[config.mk]
export PLATFORM = ihp-sg13g2
export DESIGN_NAME = output_port_rr
export DESIGN_NICKNAME = d
export VERILOG_FILES = /design/src/rtl/output_port_rr.sv
export SDC_FILE = /design/constraint.sdc
export NUM_CORES = 1
export LEC_CHECK = 0
export ABC_CLOCK_PERIOD_IN_PS = 2200
export BUFFER_PORTS_ARGS = -buffer_cell sg13g2_buf_2
export CAP_MARGIN = 20
export CORE_ASPECT_RATIO = 0.5
export CORE_MARGIN = 22
export CORE_UTILIZATION = 57
export CTS_BUF_LIST = sg13g2_buf_16
export CTS_CLUSTER_SIZE = 6
export DETAILED_ROUTE_END_ITERATION = 7
export MAX_ROUTING_LAYER = Metal4
export PLACE_DENSITY = 0.85
export SLEW_MARGIN = 20
export SYNTH_ARGS = -nofsm -noshare
export SYNTH_HDL_FRONTEND = slang
export SYNTH_SLANG_ARGS = --single-unit
[constraint.sdc]
create_clock -name clk -period 2.2 [get_ports clk]
set_clock_uncertainty 0.1 [all_clocks]
set_input_delay 0.11 -clock clk [delete_from_list [all_inputs] [get_ports clk]]
set_output_delay 0.11 -clock clk [all_outputs]
set_load 0.01 [all_outputs]
[src/rtl/output_port_rr.sv]
// Round-robin wormhole arbiter for one router output link.
// NUM_IN tagged input channels share an output FIFO that feeds the link with valid/ready.
module output_port_rr #(
  parameter int unsigned NUM_IN     = 4,
  parameter int unsigned FLIT_W     = 12,
  parameter int unsigned HDR_W      = 2,
  parameter int unsigned PORT_ADDR  = 1,
  parameter int unsigned FIFO_DEPTH = 4
) (
  input  logic                                 clk,
  input  logic                                 reset,
  input  logic [NUM_IN*(HDR_W+FLIT_W)-1:0]     in_data,
  input  logic [NUM_IN-1:0]                    in_valid,
  input  logic [NUM_IN-1:0]                    in_last,
  output logic [NUM_IN-1:0]                    in_ready,
  output logic [FLIT_W-1:0]                    out_data,
  output logic                                 out_valid,
  input  logic                                 out_ready,
  output logic [$clog2(FIFO_DEPTH):0]          fifo_count,
  output logic                                 busy
);

  localparam int unsigned CH_W  = HDR_W + FLIT_W;
  localparam int unsigned IDX_W = $clog2(NUM_IN);
  localparam int unsigned PTR_W = $clog2(FIFO_DEPTH);
  localparam int unsigned CNT_W = PTR_W + 1;

  typedef enum logic {IDLE, LOCKED} state_t;

  state_t              state_q, state_d;
  logic [IDX_W-1:0]    owner_q, owner_d;
  logic [IDX_W-1:0]    rr_q, rr_d;
  logic [IDX_W-1:0]    winner, sel;
  logic [NUM_IN-1:0]   req;
  logic                any_req;

  logic [FLIT_W-1:0]   mem [FIFO_DEPTH];
  logic [PTR_W-1:0]    wr_ptr_q, rd_ptr_q;
  logic [CNT_W-1:0]    cnt_q, cnt_d;
  logic                wr_en, rd_en, full;
  logic [FLIT_W-1:0]   wr_data;

  always_comb begin
    req = '0;
    for (int unsigned i = 0; i < NUM_IN; i++) begin
      req[i] = in_valid[i] && (in_data[i*CH_W+FLIT_W +: HDR_W] == HDR_W'(PORT_ADDR));
    end
  end

  // First requester at or after rr_q, wrapping modulo NUM_IN.
  always_comb begin
    any_req = 1'b0;
    winner  = '0;
    for (int unsigned k = 0; k < NUM_IN; k++) begin
      int unsigned idx;
      idx = (32'(rr_q) + k) % NUM_IN;
      if (!any_req && req[idx]) begin
        any_req = 1'b1;
        winner  = IDX_W'(idx);
      end
    end
  end

  assign out_valid  = (cnt_q != '0);
  assign rd_en      = out_valid && out_ready;
  // A same-cycle read frees the slot, so a full FIFO can still accept.
  assign full       = (cnt_q == CNT_W'(FIFO_DEPTH)) && !rd_en;
  assign out_data   = out_valid ? mem[rd_ptr_q] : '0;
  assign fifo_count = cnt_q;
  assign busy       = (state_q == LOCKED);
  assign wr_data    = in_data[sel*CH_W +: FLIT_W];

  always_comb begin
    state_d  = state_q;
    owner_d  = owner_q;
    rr_d     = rr_q;
    in_ready = '0;
    wr_en    = 1'b0;
    sel      = owner_q;
    case (state_q)
      IDLE: begin
        sel = winner;
        if (any_req && !full) begin
          wr_en            = 1'b1;
          in_ready[winner] = 1'b1;
          rr_d = (winner == IDX_W'(NUM_IN-1)) ? '0 : winner + 1'b1;
          if (!in_last[winner]) begin
            state_d = LOCKED;
            owner_d = winner;
          end
        end
      end
      LOCKED: begin
        if (in_valid[owner_q] && !full) begin
          wr_en             = 1'b1;
          in_ready[owner_q] = 1'b1;
          if (in_last[owner_q]) state_d = IDLE;
        end
      end
      default: state_d = IDLE;
    endcase
    if (reset) begin
      in_ready = '0;
      wr_en    = 1'b0;
    end
  end

  always_comb begin
    cnt_d = cnt_q;
    case ({wr_en, rd_en})
      2'b10:   cnt_d = cnt_q + CNT_W'(1);
      2'b01:   cnt_d = cnt_q - CNT_W'(1);
      default: cnt_d = cnt_q;
    endcase
  end

  always_ff @(posedge clk) begin
    if (reset) begin
      state_q  <= IDLE;
      owner_q  <= '0;
      rr_q     <= '0;
      wr_ptr_q <= '0;
      rd_ptr_q <= '0;
      cnt_q    <= '0;
    end else begin
      state_q <= state_d;
      owner_q <= owner_d;
      rr_q    <= rr_d;
      cnt_q   <= cnt_d;
      if (wr_en) wr_ptr_q <= wr_ptr_q + 1'b1;
      if (rd_en) rd_ptr_q <= rd_ptr_q + 1'b1;
    end
  end

  always_ff @(posedge clk) begin
    if (wr_en) mem[wr_ptr_q] <= wr_data;
  end

endmodule

**Word-level counts from Yosys, hierarchy flattened**

Memories as Yosys holds them, arrays and structs flattened. A register that Yosys moved wholly into a read port is not among the register bits.
Cells that the tools add are included.

- Logic and storage cells: 104
- Memory bits (writable): 48
- Memories: 1
- Input port bits: 67
- Flip-flop bits (word level): 12

- Multiplexer cells: 47
- $lt $le $gt $ge: 8
- Multipliers: 1
- Reductions and logical operators: 22
- Equality and inequality tests: 8
- Bitwise operators: 2
- Shift operators: 1
- Add/subtract/negate cells: 8

Memories:

| memory | words | width | rd ports | clocked after memory_dff | write ports | line | source |
|---|---|---|---|---|---|---|---|
| mem | 4 | 12 | 1 | 1 | 1 | 37 | `logic [FLIT_W-1:0] mem [FIFO_DEPTH];` |

Operators with widths:

| operator | number |
|---|---|
| 56-bit by 7-bit variable part select with 12-bit output | 1 |
| 1-bit 2-to-1 mux | 22 |
| 2-bit by 3-bit < comparator with 1-bit output (second input constant) | 6 |
| 2-bit 2-to-1 mux | 8 |
| 1-bit binary-select mux with 2-bit select | 7 |
| 1-bit logical AND | 13 |
| 12-bit 2-to-1 mux | 1 |
| 4-bit 2-to-1 mux | 3 |
| 2-bit by 1-bit equality test with 1-bit output (second input constant) | 5 |
| 2-bit by 1-bit adder with 2-bit output (second input constant) | 4 |
| 4-bit case mux with 2 select lines | 1 |
| 3-bit case mux with 2 select lines | 1 |
| 1-bit logical NOT | 5 |
| 2-bit by 3-bit multiplier with 5-bit output (second input constant) | 1 |
| 2-bit adder (second input constant) | 2 |
| 1-bit demux with 2-bit select | 2 |
| 2-bit equality test (second input constant) | 2 |
| 2-bit by 1-bit >= comparator with 1-bit output (second input constant) | 2 |
| 1-bit case mux with 2 select lines | 2 |
| 3-bit by 1-bit adder with 3-bit output (second input constant) | 1 |
| 3-bit equality test (second input constant) | 1 |
| 3-bit AND reduction | 1 |
| 3-bit nonzero test | 1 |
| 3-bit by 1-bit subtractor with 3-bit output (second input constant) | 1 |
| 3 further kinds | 4 |

**Logic depth before layout (Yosys ltp)**

Gate-level depths: netlist of the first run.

- Depth after elaboration: 21
- Depth in mapped cells: 11
- Mapped depth without buffers: 7

**Least setup slack after synthesis of the first run**

No wires, ideal clock.

- Kind: reg2reg
- Start: register owner_q[0]
- End: memory mem[2][1]
- Cell stages (with the launch flop): 11
- Setup slack: 0.654 ns
- Data arrival time: 1.324 ns
- Clock period less this slack: 1.546 ns
- Path through: dfrbpq_1 -> buf_8 -> mux4_1 -> o21ai_1 -> or2_1 -> a21oi_2 -> nor2b_1 -> and2_1 -> buf_2 -> buf_4 -> mux2_1

- Cells in the longest elaborated chain, start to end: 8
- Elaborated cells on any way between the ends: 11
- Those cells by class: mul: 1; shift: 1; mux: 8; reduce/logical: 1

RTL lines:

| element | line | source |
|---|---|---|
| start: declaration | 31 | `logic [IDX_W-1:0] owner_q, owner_d;` |
| start signal: assignment | 127 | `owner_q <= owner_d;` |
| branches (longest 8 deep; another with 2-bit by 3-bit multiplier with 5-bit output) | -- |  |
| end: declaration | 37 |  |

Parallel ways; which one is timed is not known. The select of a mux whose other input is x is not followed.

**Worst setup path in the final report of the first run**

- Start: register rr_q[1]
- End: memory mem[2][0]

- Cells in the longest elaborated chain, start to end: 18
- Elaborated cells on any way between the ends: 34
- Those cells by class: add/sub: 3; mul: 1; shift: 1; mux: 22; reduce/logical: 7

RTL lines:

| element | line | source |
|---|---|---|
| start: declaration | 32 | `logic [IDX_W-1:0] rr_q, rr_d;` |
| start signal: assignment | 128 | `rr_q <= rr_d;` |
| branches (longest 18 deep; another with 2-bit by 1-bit adder with 2-bit output) | -- |  |

Parallel ways; which one is timed is not known. The select of a mux whose other input is x is not followed.

==> results.md, run 1 <==
- Fmax achieved: about 530 MHz
- Core Area: approximately 0.012 mm²
- Worst setup SP type: flop
- Number of max-cap violations: 0
- Vias in the first global route: about 3600
- Mapped Area: 0.00725 mm²
- Worst R2R Path Depth: 9
- Ratio of cells with drive above 1 in the final layout: 20.3%
- Syn. warnings: 1
- Dpl cell area: about 0.0083 mm²
- Hold-fix buffers, CTS: 0
- Max FO, Critical Path: 8
- DRT antenna net count: 0
- DRC viols: 0
- Post-synth top area cell: dfrbpq_1
- Slowest cell on crit path: a22oi_1
- Cell with the most instances after synthesis: dfrbpq_1
- Sequential share of the synthesized area: about two fifths
- CP required: between 2000 and 2500 ps
- Avg WL per Cell: 27.9 µm
- Die width: approximately 200 µm
- Placer Congestion: 0.618
- Initial antenna violation count: 0
- Pwr dens: ~470 mW/mm²
- Die ar.: ~0.025 mm²
- IO Port Bufs: 87
- Design Area, Final: 0.00912 mm²
- Clock Pin Slew Worst Setup and Hold Paths: roughly 20 ps
- Total gr overflow: 0
- WP data arrival: approximately 1900 ps
- Normalized max-slew margin: 86.9%
- Pins over their slew limit: 0
- Worst hold endpoint: owner_q[1]$_SDFFE_PP0P_
- Root buffer cell: buf_16
- H-tree Lvls: 4
- CTS tree: built
- Post-synthesis area per instance: roughly 17 µm²
- Vias/cell: slightly above 6
- Final WL: 16100 µm
- Final setup fails: 0
- Synth top cells by count: dfrbpq_1, mux2_1, a21oi_1, o21ai_1, inv_1
- Starting Density: between 60% and 70%
- Row count: 20
- Failing checks: fanout limit
- Post-synth top area share: between 40% and 50%
- Vias: 3495
- Worst path cell trace: nor2b_1, a21o_1, a21oi_1, buf_1, a22oi_1, buf_1, or3_1, a22oi_1, mux2_1
- Pins over their fanout limit: 1
- Status: finished with violations
- Final Critical Period: 1890 ps
- RSZ-0062 raised after global routing: no
- # IOs: ~90
- Num CTS Buffers: 17
- Synthesized flop and latch total: slightly above 60
- Final net count: ~640
- Worst Hold Depth: 4
- Worst setup EP type: flop
- Main synth FF type: dfrbpq_1
- Max incr delay on CP: between 200 and 250 ps
- CTS Sinks: 62
- Post-CTS setup buffers: 0
- P_leak: approximately 0.26 µW
- R2r startpoint: rr_q[1]$_SDFFE_PP0P_
- Clock Tree Buf Depth: 2
- Maximum vdd ir drop: approximately 0.014 V
- # diodes: 0
- Synthesized instance count: 415
- 1st-iter DRT viols: approximately 220
- Unique masters post-synth: 35
- Drt pass-1 iters: 4
- Reg2reg end: mem[2][0]$_DFFE_PP_
- Final TNS setup: 0 ps
- Area grow syn2layout: 25.8%
- Final Hold Fails: 0
- Clock Latency Late Sink: between 200 and 250 ps
- Placed insts: about 560
- Gr usage total: 12.0%
- Pin count of the biggest net entering global routing: 17
- Hold Crit Class: primary input to flop
- Reg2reg setup slack: 310 ps
- Tcrit/Tclk final: between 80 and 90%
- Worst slew pin tran: roughly 330 ps
- Global-route wire length before repair: 24600 µm
- Die Y: ~120 µm
- Synth top area cells: dfrbpq_1, mux2_1, mux4_1
- Hold Path Origin: in_last[2]
- Tapcell Cnt: 0
- Detailed placement HPWL: 12200 µm
- CTS resizes: 0
- Worst setup path class: flop to flop
- Final Non-Filler Cells: approximately 580
cell families after synthesis:
group                     Yosys count  share of synthesized area (%)
AOI/OAI and AO/OA                 100                           13.8
and+or+nand+nor                   113                           15.2
other                               1                          0.100
muxes                              64                           19.9
xor gates and xnor gates            5                           1.00
buffers and inverters              70                           8.14
DFF                                62                           41.9
through the flow:
stage          power (µW)  hold WS, ps  worst slack (ps)  util [%]
6_report             4290         92.9               308      75.7
5_1_grt              4420         94.0               195      75.7
4_1_cts              4290         80.0               352      75.7
3_5_place_dp         2730          210               290      69.2
3_3_place_gp         2710          208               387      69.2
2_1_floorplan        2540          183               654         -
placed cells by master, fill, tap and decap left out, drive strengths merged:
cell	netlist	routed
mux4	14	14
a21oi	35	35
nor4	1	1
and2	18	18
nand2	10	10
and4	2	2
dfrbpq	62	62
o21ai	34	34
nor2	16	16
nand3	24	24
nor3	2	2
a22oi	15	15
a21o	16	16
or2	4	4
mux2	50	50
nand4	3	3
nor2b	8	8
and3	2	2
tiehi	1	62
xor2	3	3
nand2b	2	2
buf	38	137
xnor2	2	2
inv	32	34
or3	15	15
nand3b	6	6
report_power, final:
part / switching (µW) / internal (µW)
clock: 417 / 1110
sequential: 127 / 1940
combinational: 297 / 391
total: 841 / 3450
worst max path at each step:
stage,slack (ps),end,startpoint,cells past startpoint
after CTS,350,in_ready[3],rr_q[1]$_SDFFE_PP0P_,9
final,310,mem[2][0]$_DFFE_PP_,rr_q[1]$_SDFFE_PP0P_,9
after floorplan,650,mem[2][1]$_DFFE_PP_,owner_q[0]$_SDFFE_PP0P_,10
after detailed placement,290,mem[1][10]$_DFFE_PP_,in_data[55],10
after global routing,200,mem[2][0]$_DFFE_PP_,rr_q[1]$_SDFFE_PP0P_,9
after global placement,390,mem[3][4]$_DFFE_PP_,in_data[55],10
registers in the layout, summed over array words and instances, names as in the netlist, named ones only:
signal,count
busy,1
fifo_count,3
mem,48
owner_q,2
rd_ptr_q,2
rr_q,2
wr_ptr_q,2
critical path: cells and delay by family (launching register included):
family	cells	cell delay, ps
flip-flops	1	230
multiplexers	1	160
AO/OA/AOI/OAI	4	700
AND/OR/NAND/NOR	2	240
buffers and inverters	2	340
layout make-up:
| type | count | area (µm²) |
|---|---|---|
| sequential | 62 | 3040 |
| clock buffer | 17 | 771 |
| inverter | 32 | 176 |
| fill | 469 | 2930 |
| clock inverter | 2 | 10.9 |
| multi-input combinational | 282 | 3610 |
| tie | 62 | 450 |
| timing repair buffer | 120 | 1060 |
routing by layer:
layer,GRT usage [%],vias to the layer above,wire length (µm)
Metal4,0.229,0,864
Metal3,12.8,143,6620
Metal5,-,-,0
Metal2,22.8,1563,8600
Metal1,-,1789,-
Note: power is estimated with default switching activity, not from simulation.
==> run 2: changes to the inputs <==
--- a/constraint.sdc
+++ b/constraint.sdc
@@ -4,2 +4,2 @@
 set_output_delay 0.11 -clock clk [all_outputs]
-set_load 0.01 [all_outputs]
+set_load 0.02 [all_outputs]
==> run 2 against run 1 <==
  * The run still ends with fanout limit unresolved
  * Maximum frequency is 0.48% higher
  * Critical path depth is 1 lower
  * Combinational power hardly changed
  * Power is 0.41% lower
  * Register-to-register slack hardly changed
  * Utilization hardly changed
  * Global-route usage is 0.26 points lower
  * Routed wire length is 2.6% lower
  * Critical path type unchanged
==> results.md, run 2 (same netlist as run 1, synthesis figures left out) <==
- Metal3 wire len: 6470 µm (-2.4%)
- Pins over their fanout limit: 1 (unchanged)
- Placer Congestion: 0.620 (+0.29%)
- Final setup fails: 0 (unchanged)
- Comb pwr share: 16.2% (+0.2 points)
- DRC viols: 0 (unchanged)
- P_leak: 0.252 µW (-3.2%)
- Die ar.: 0.0252 mm² (unchanged)
- Worst Path Buf+Inv: 1 (-1)
- Pin count of the biggest net entering global routing: 17 (unchanged)
- Normalized max-slew margin: 86.6% (-0.31 points)
- Sw Share: 19.3% (-0.31 points)
- Clock Pin Slew Worst Setup and Hold Paths: 20 ps (about the same)
- WP data arrival: 1880 ps (about the same)
- Switching Power: 825 µW (-2.0%)
- Status: finished with violations
- Clock Tree Buf Depth: 2 (unchanged)
- Ratio of cells with drive above 1 in the final layout: 20.1% (-0.17 points)
- Dpl cell area: 0.00832 mm² (-0.17%)
- Die width: 203 µm (unchanged)
- Drt pass-1 iters: 4 (unchanged)
- Final Critical Period: 1880 ps (-9.04 ps)
- Detailed placement HPWL: 12300 µm (+1.2%)
- # diodes: 0 (unchanged)
- Vias/cell: 5.86 (-3.3%)
- Max FO, Critical Path: 8 (unchanged)
- Design Area, Final: 0.00912 mm² (about the same)
- Vias in the first global route: 3541 (-0.65%)
- Die Y: 124 µm (unchanged)
- Slowest cell on crit path: dfrbpq_1
- Metal2 Wirelength: 8740 µm (+1.7%)
- # IOs: 88 (unchanged)
- Area grow syn2layout: 25.8% (about the same)
- Fillers: 515 (+9.8%)
- Root buffer cell: buf_16
- H-tree Lvls: 4 (unchanged)
- IO Port Bufs: 87 (unchanged)
- Placed insts: 557 (-0.18%)
- Total gr overflow: 0 (unchanged)
- Most common cell after layout, fill and taps aside: buf_2
- Failing checks: fanout limit
- Worst setup path class: flop to flop
- Pins over their slew limit: 0 (unchanged)
- Core Area: 0.0120 mm² (unchanged)
- Vias: 3379 (-3.3%)
- Fmax achieved: 531 MHz (+0.48%)
- Clock Latency Late Sink: 210 ps (about the same)
- Tcrit/Tclk final: 85.6% (-0.41 points)
- CTS tree: built
- Final Non-Filler Cells: 577 (unchanged)
- Final net count: 644 (unchanged)
- Worst slew pin tran: 337 ps (+7.70 ps)
- Sequential share of power: 48.3% (about the same)
- Pwr dens: 468 mW/mm² (-0.43%)
- Final Hold Fails: 0 (unchanged)
- DRT antenna net count: 0 (unchanged)
- Initial antenna violation count: 0 (unchanged)
- Worst setup SP type: flop
- Largest Register: mem
- Global-route wire length before repair: 24200 µm (-1.7%)
- Number of max-cap violations: 0 (unchanged)
- Avg WL per Cell: 27.2 µm (-2.6%)
- Row count: 20 (unchanged)
- Num CTS Buffers: 17 (unchanged)
- Gr usage total: 11.8% (-0.26 points)
- Critical path's top delay family: simple AND/OR/NAND/NOR gates
- Clock Power Share: 35.6% (about the same)
- Flip-flop count of the largest register after layout: 48 (unchanged)
- Tapcell Cnt: 0 (unchanged)
- Max incr delay on CP: 290 ps (+50 ps)
- CTS Sinks: 62 (unchanged)
- CP required: 2190 ps (about the same)
- Hold Crit Class: primary input to flop
- Worst path cell trace: mux4_1, o21ai_1, or2_1, a21oi_2, nor2b_1, nor2b_2, buf_2, mux2_1
- Final TNS setup: 0 ps (unchanged)
- Most frequent cells in the layout: buf_2, dfrbpq_1, tiehi
- Int Pwr: 3450 µW (about the same)
- 1st-iter DRT viols: 158 (-29%)
- RSZ-0062 raised after global routing: no
- Starting Density: 60.2% (unchanged)
- Maximum vdd ir drop: 0.0100 V (-31%)
- Worst setup EP type: flop
- Final WL: 15700 µm (-2.6%)
- Metal4 WL: 462 µm (-47%)
## run 2: cell types whose count changed in the layout (fill, tap and decap cells not counted), sizes merged
cell         before  now
buf             137  136
dlygate4sd3       0    1
## run 2: path summary, 6_finish.rpt
check	slack [ps]	depth (start not counted)	end	start
worst max-delay path	320	8	mem[0][2]$_DFFE_PP_	owner_q[0]$_SDFFE_PP0P_
worst min-delay path	80	4	owner_q[1]$_SDFFE_PP0P_	in_last[2]
worst max register to register	320	8	mem[0][2]$_DFFE_PP_	owner_q[0]$_SDFFE_PP0P_
worst min register to register	210	1	mem[2][4]$_DFFE_PP_	mem[2][4]$_DFFE_PP_
## run 2: power groups by stage
stage          clock (µW)  sequential [µW]  combinational (µW)
3_5_place_dp            0             2070                 679
4_1_cts              1530             2060                 690
3_3_place_gp            0             2060                 665
5_1_grt              1580             2090                 750
6_report             1520             2060                 691
2_1_floorplan           0             2020                 540
## run 2: what timing repair did
| item | in CTS | in global routing |
|---|---|---|
| hold endpoints to repair | 2 | 0 |
| endpoints found under the setup margin | 0 | 0 |
| setup buffers | 0 | 0 |
| gates resized for setup | 0 | 0 |
| hold buffers | 1 | 0 |
## run 2: stage by stage
step | util (%) | hold WS [ps] | setup slack, ps | power [µW]
floorplan | - | 194 | 642 | 2560
global placement | 69.1 | 196 | 355 | 2720
detailed placement | 69.1 | 198 | 322 | 2750
CTS | 75.7 | 62.2 | 309 | 4280
global route | 75.7 | 74.1 | 175 | 4420
finish | 75.7 | 84.2 | 317 | 4270
## run 2: per-layer routing
metal   GRT usage [%]  share of wire (%)  vias up
Metal1              -                  -     1797
Metal2           22.4                 56     1485
Metal3           12.7                 41       97
Metal4              0                2.9        0
Metal5              -                  0        -
## run 2: worst reg2reg max path: cells and delay by family (launching register included)
family / cells / stage delay, ps
muxes: 2 / 420
and+or+nand+nor: 3 / 500
buffers and inverters: 1 / 210
AOI/OAI and AO/OA: 2 / 250
DFF: 1 / 290
## run 2: final cells by class
type                            count  area, µm²  share of cell area (%)
Multi-Input combinational cell    282       3610                    39.6
Tie cell                           62        450                    4.93
Inverter                           32        176                    1.93
Sequential cell                    62       3040                    33.3
Clock inverter                      2       10.9                   0.119
Timing Repair Buffer              120       1060                    11.6
Clock buffer                       17        771                    8.46
==> run 3: changes to the inputs <==
CORE_ASPECT_RATIO = unset   (was 0.5)
==> run 3 against run 2 <==
  * The run still ends with fanout limit unresolved
  * Final area fell by 0.26%
  * Cell count fell by 0.17%
  * Via count up 6.7%
  * Flip-flop and latch count is the same
  * Utilization shrank 1.8 points
  * Global-route usage grew 0.91 points
  * Sequential share of layout area increased by 0.086 points
  * Critical path type unchanged
  * Largest cell class unchanged
  * Largest power group unchanged
==> results.md, run 3 (same netlist as run 1, synthesis figures left out) <==
- Die width: 157 µm (-23%)
- # diodes: 0 (unchanged)
- Worst path cell trace: and2_1, a21o_1, o21ai_1, a22oi_1, buf_1, or3_1, a22oi_1, mux2_1
- Reg2reg setup slack: 300 ps (-20 ps)
- Number of max-cap violations: 0 (unchanged)
- Worst Path Buf+Inv: 1 (unchanged)
- Most frequent cells in the layout: buf_2, dfrbpq_1, tiehi
- Critical path endpoint: mem[2][3]$_DFFE_PP_
- Hold-fix buffers, CTS: 0 (-1)
- Pins over their slew limit: 0 (unchanged)
- Fmax achieved: 525 MHz (-1.2%)
- Die Y: 157 µm (+27%)
- Slowest cell on crit path: o21ai_1
- Critical Path Stages: 8 (unchanged)
- Metal3 wire len: 7010 µm (+8.5%)
- Normalized max-slew margin: 85.8% (-0.79 points)
- # IOs: 88 (unchanged)
- Final setup fails: 0 (unchanged)
- Tcrit/Tclk final: 86.6% (+1.0 points)
- Vias in the first global route: 3673 (+3.7%)
- DRT antenna net count: 0 (unchanged)
- Starting Density: 58.9% (-1.3 points)
- Max incr delay on CP: 280 ps (about the same)
- DRC viols: 0 (unchanged)
- Placer Congestion: 0.739 (+19%)
- Clock Pin Slew Worst Setup and Hold Paths: 20 ps (about the same)
- Final WL: 16200 µm (+3.4%)
- CTS tree: built
- Final net count: 643 (-0.16%)
- Final Critical Period: 1900 ps (+22.1 ps)
- Final TNS setup: 0 ps (unchanged)
- Final Hold Fails: 0 (unchanged)
- Detailed placement HPWL: 12300 µm (-0.18%)
- Total gr overflow: 0 (unchanged)
- Tapcell Cnt: 0 (unchanged)
- Gr usage total: 12.7% (+0.91 points)
- Num CTS Buffers: 17 (unchanged)
- Vias: 3605 (+6.7%)
- Final Non-Filler Cells: 576 (-0.17%)
- Metal2 Wirelength: 8390 µm (-4.1%)
- Clock Latency Late Sink: 210 ps (about the same)
- IO Port Bufs: 87 (unchanged)
- Die ar.: 0.0246 mm² (-2.4%)
- Critical path's top delay family: compound AO/OA/AOI/OAI gates
- Area grow syn2layout: 25.5%
- Max FO, Critical Path: 8 (unchanged)
- Status: finished with violations
- Worst setup path class: flop to flop
- H-tree Lvls: 4 (unchanged)
- Setup crit start: rr_q[0]$_SDFFE_PP0P_
- 1st-iter DRT viols: 298 (+89%)
- Pin count of the biggest net entering global routing: 17 (unchanged)
- Worst slew pin tran: 357 ps (+19.8 ps)
- Pwr dens: 473 mW/mm² (+1.1%)
- Worst setup SP type: flop
- Drt pass-1 iters: 4 (unchanged)
- Worst R2R Path Depth: 8 (unchanged)
- Vias/cell: 6.26 (+6.9%)
- Initial antenna violation count: 0 (unchanged)
- RSZ-0062 raised after global routing: no
- Metal4 WL: 803 µm (+74%)
- Global-route wire length before repair: 24900 µm (+3.1%)
- CTS Sinks: 62 (unchanged)
- Hold Crit Class: primary input to flop
- Critical Path Most Common Cell: a22oi_1
- Maximum vdd ir drop: 0.00715 V (-29%)
- Core Area: 0.0123 mm² (+2.2%)
- P_leak: 0.273 µW (+8.7%)
- Placed insts: 557 (unchanged)
- R2r startpoint: rr_q[0]$_SDFFE_PP0P_
- Pins over their fanout limit: 1 (unchanged)
- Largest Register: mem
- Post-CTS setup buffers: 0 (unchanged)
- Worst setup EP type: flop
- Ratio of cells with drive above 1 in the final layout: 20.3% (+0.21 points)
- Root buffer cell: buf_16
- Reg2reg end: mem[2][3]$_DFFE_PP_
- Avg WL per Cell: 28.1 µm (+3.6%)
- Row count: 29 (+45%)
- Total power: 4310 µW (+0.82%)
- CTS resizes: 0 (unchanged)
- Most common cell after layout, fill and taps aside: buf_2
- Failing checks: fanout limit
- WP data arrival: 1890 ps (about the same)
- Clock Tree Buf Depth: 2 (unchanged)
- CP required: 2190 ps (about the same)
- Flip-flop count of the largest register after layout: 48 (unchanged)
[run 3: cell types whose count changed in the layout (fill, tap and decap cells not counted)]
cell	change
buf_1	-1
buf_2	+1
buf_4	+1
buf_8	-1
dlygate4sd3_1	-1
[run 3: worst min-delay path by stage]
stage                                    start                 endpoint  slack, ps  depth (start not counted)
after floorplan                     in_last[2]  owner_q[1]$_SDFFE_PP0P_        190                          3
after global placement    mem[0][10]$_DFFE_PP_     mem[0][10]$_DFFE_PP_        210                          1
after detailed placement   mem[0][8]$_DFFE_PP_      mem[0][8]$_DFFE_PP_        210                          1
after CTS                           in_last[2]  owner_q[1]$_SDFFE_PP0P_         80                          4
after global routing                in_last[2]  owner_q[1]$_SDFFE_PP0P_         90                          4
final                               in_last[2]  owner_q[1]$_SDFFE_PP0P_         90                          4
[run 3: layout make-up]
type | count | area [µm²]
clock inverters | 2 | 10.9
tie cells | 62 | 450
repair buffers | 119 | 1040
flip-flops and latches | 62 | 3040
multi-input cells | 282 | 3610
fillers | 516 | 3220
inverters | 32 | 176
clock buffers | 17 | 771
[run 3: worst register-to-register path: stages, from the launching register on]
cell and delay, ps:
dfrbpq_1 220, and2_1 90, a21o_1 120, o21ai_1 280
a22oi_1 210, buf_1 180, or3_1 170, a22oi_1 240
mux2_1 170
[run 3: per-layer routing]
metal	vias to the layer above	GRT usage, %	part of all wire [%]
Metal2	1667	23.6	52
Metal5	-	-	0
Metal4	0	0.114	5.0
Metal3	150	13.9	43
Metal1	1788	-	-
[run 3: per-stage QoR]
stage                     instance area [µm²]  hold slack (ps)  worst slack (ps)  util [%]
after global routing                     9100             93.2               133      73.9
after floorplan                          7690              194               642         -
after detailed placement                 8310              210               315      67.5
final                                    9100             88.7               295      73.9
after global placement                   8310              208               379      67.5
after CTS                                9100             76.0               324      73.9
[run 3: report_power, final]
group | switching (µW) | internal, µW | total, µW
Sequential | 133 | 1940 | 2070
Clock | 404 | 1110 | 1520
Combinational | 322 | 391 | 713
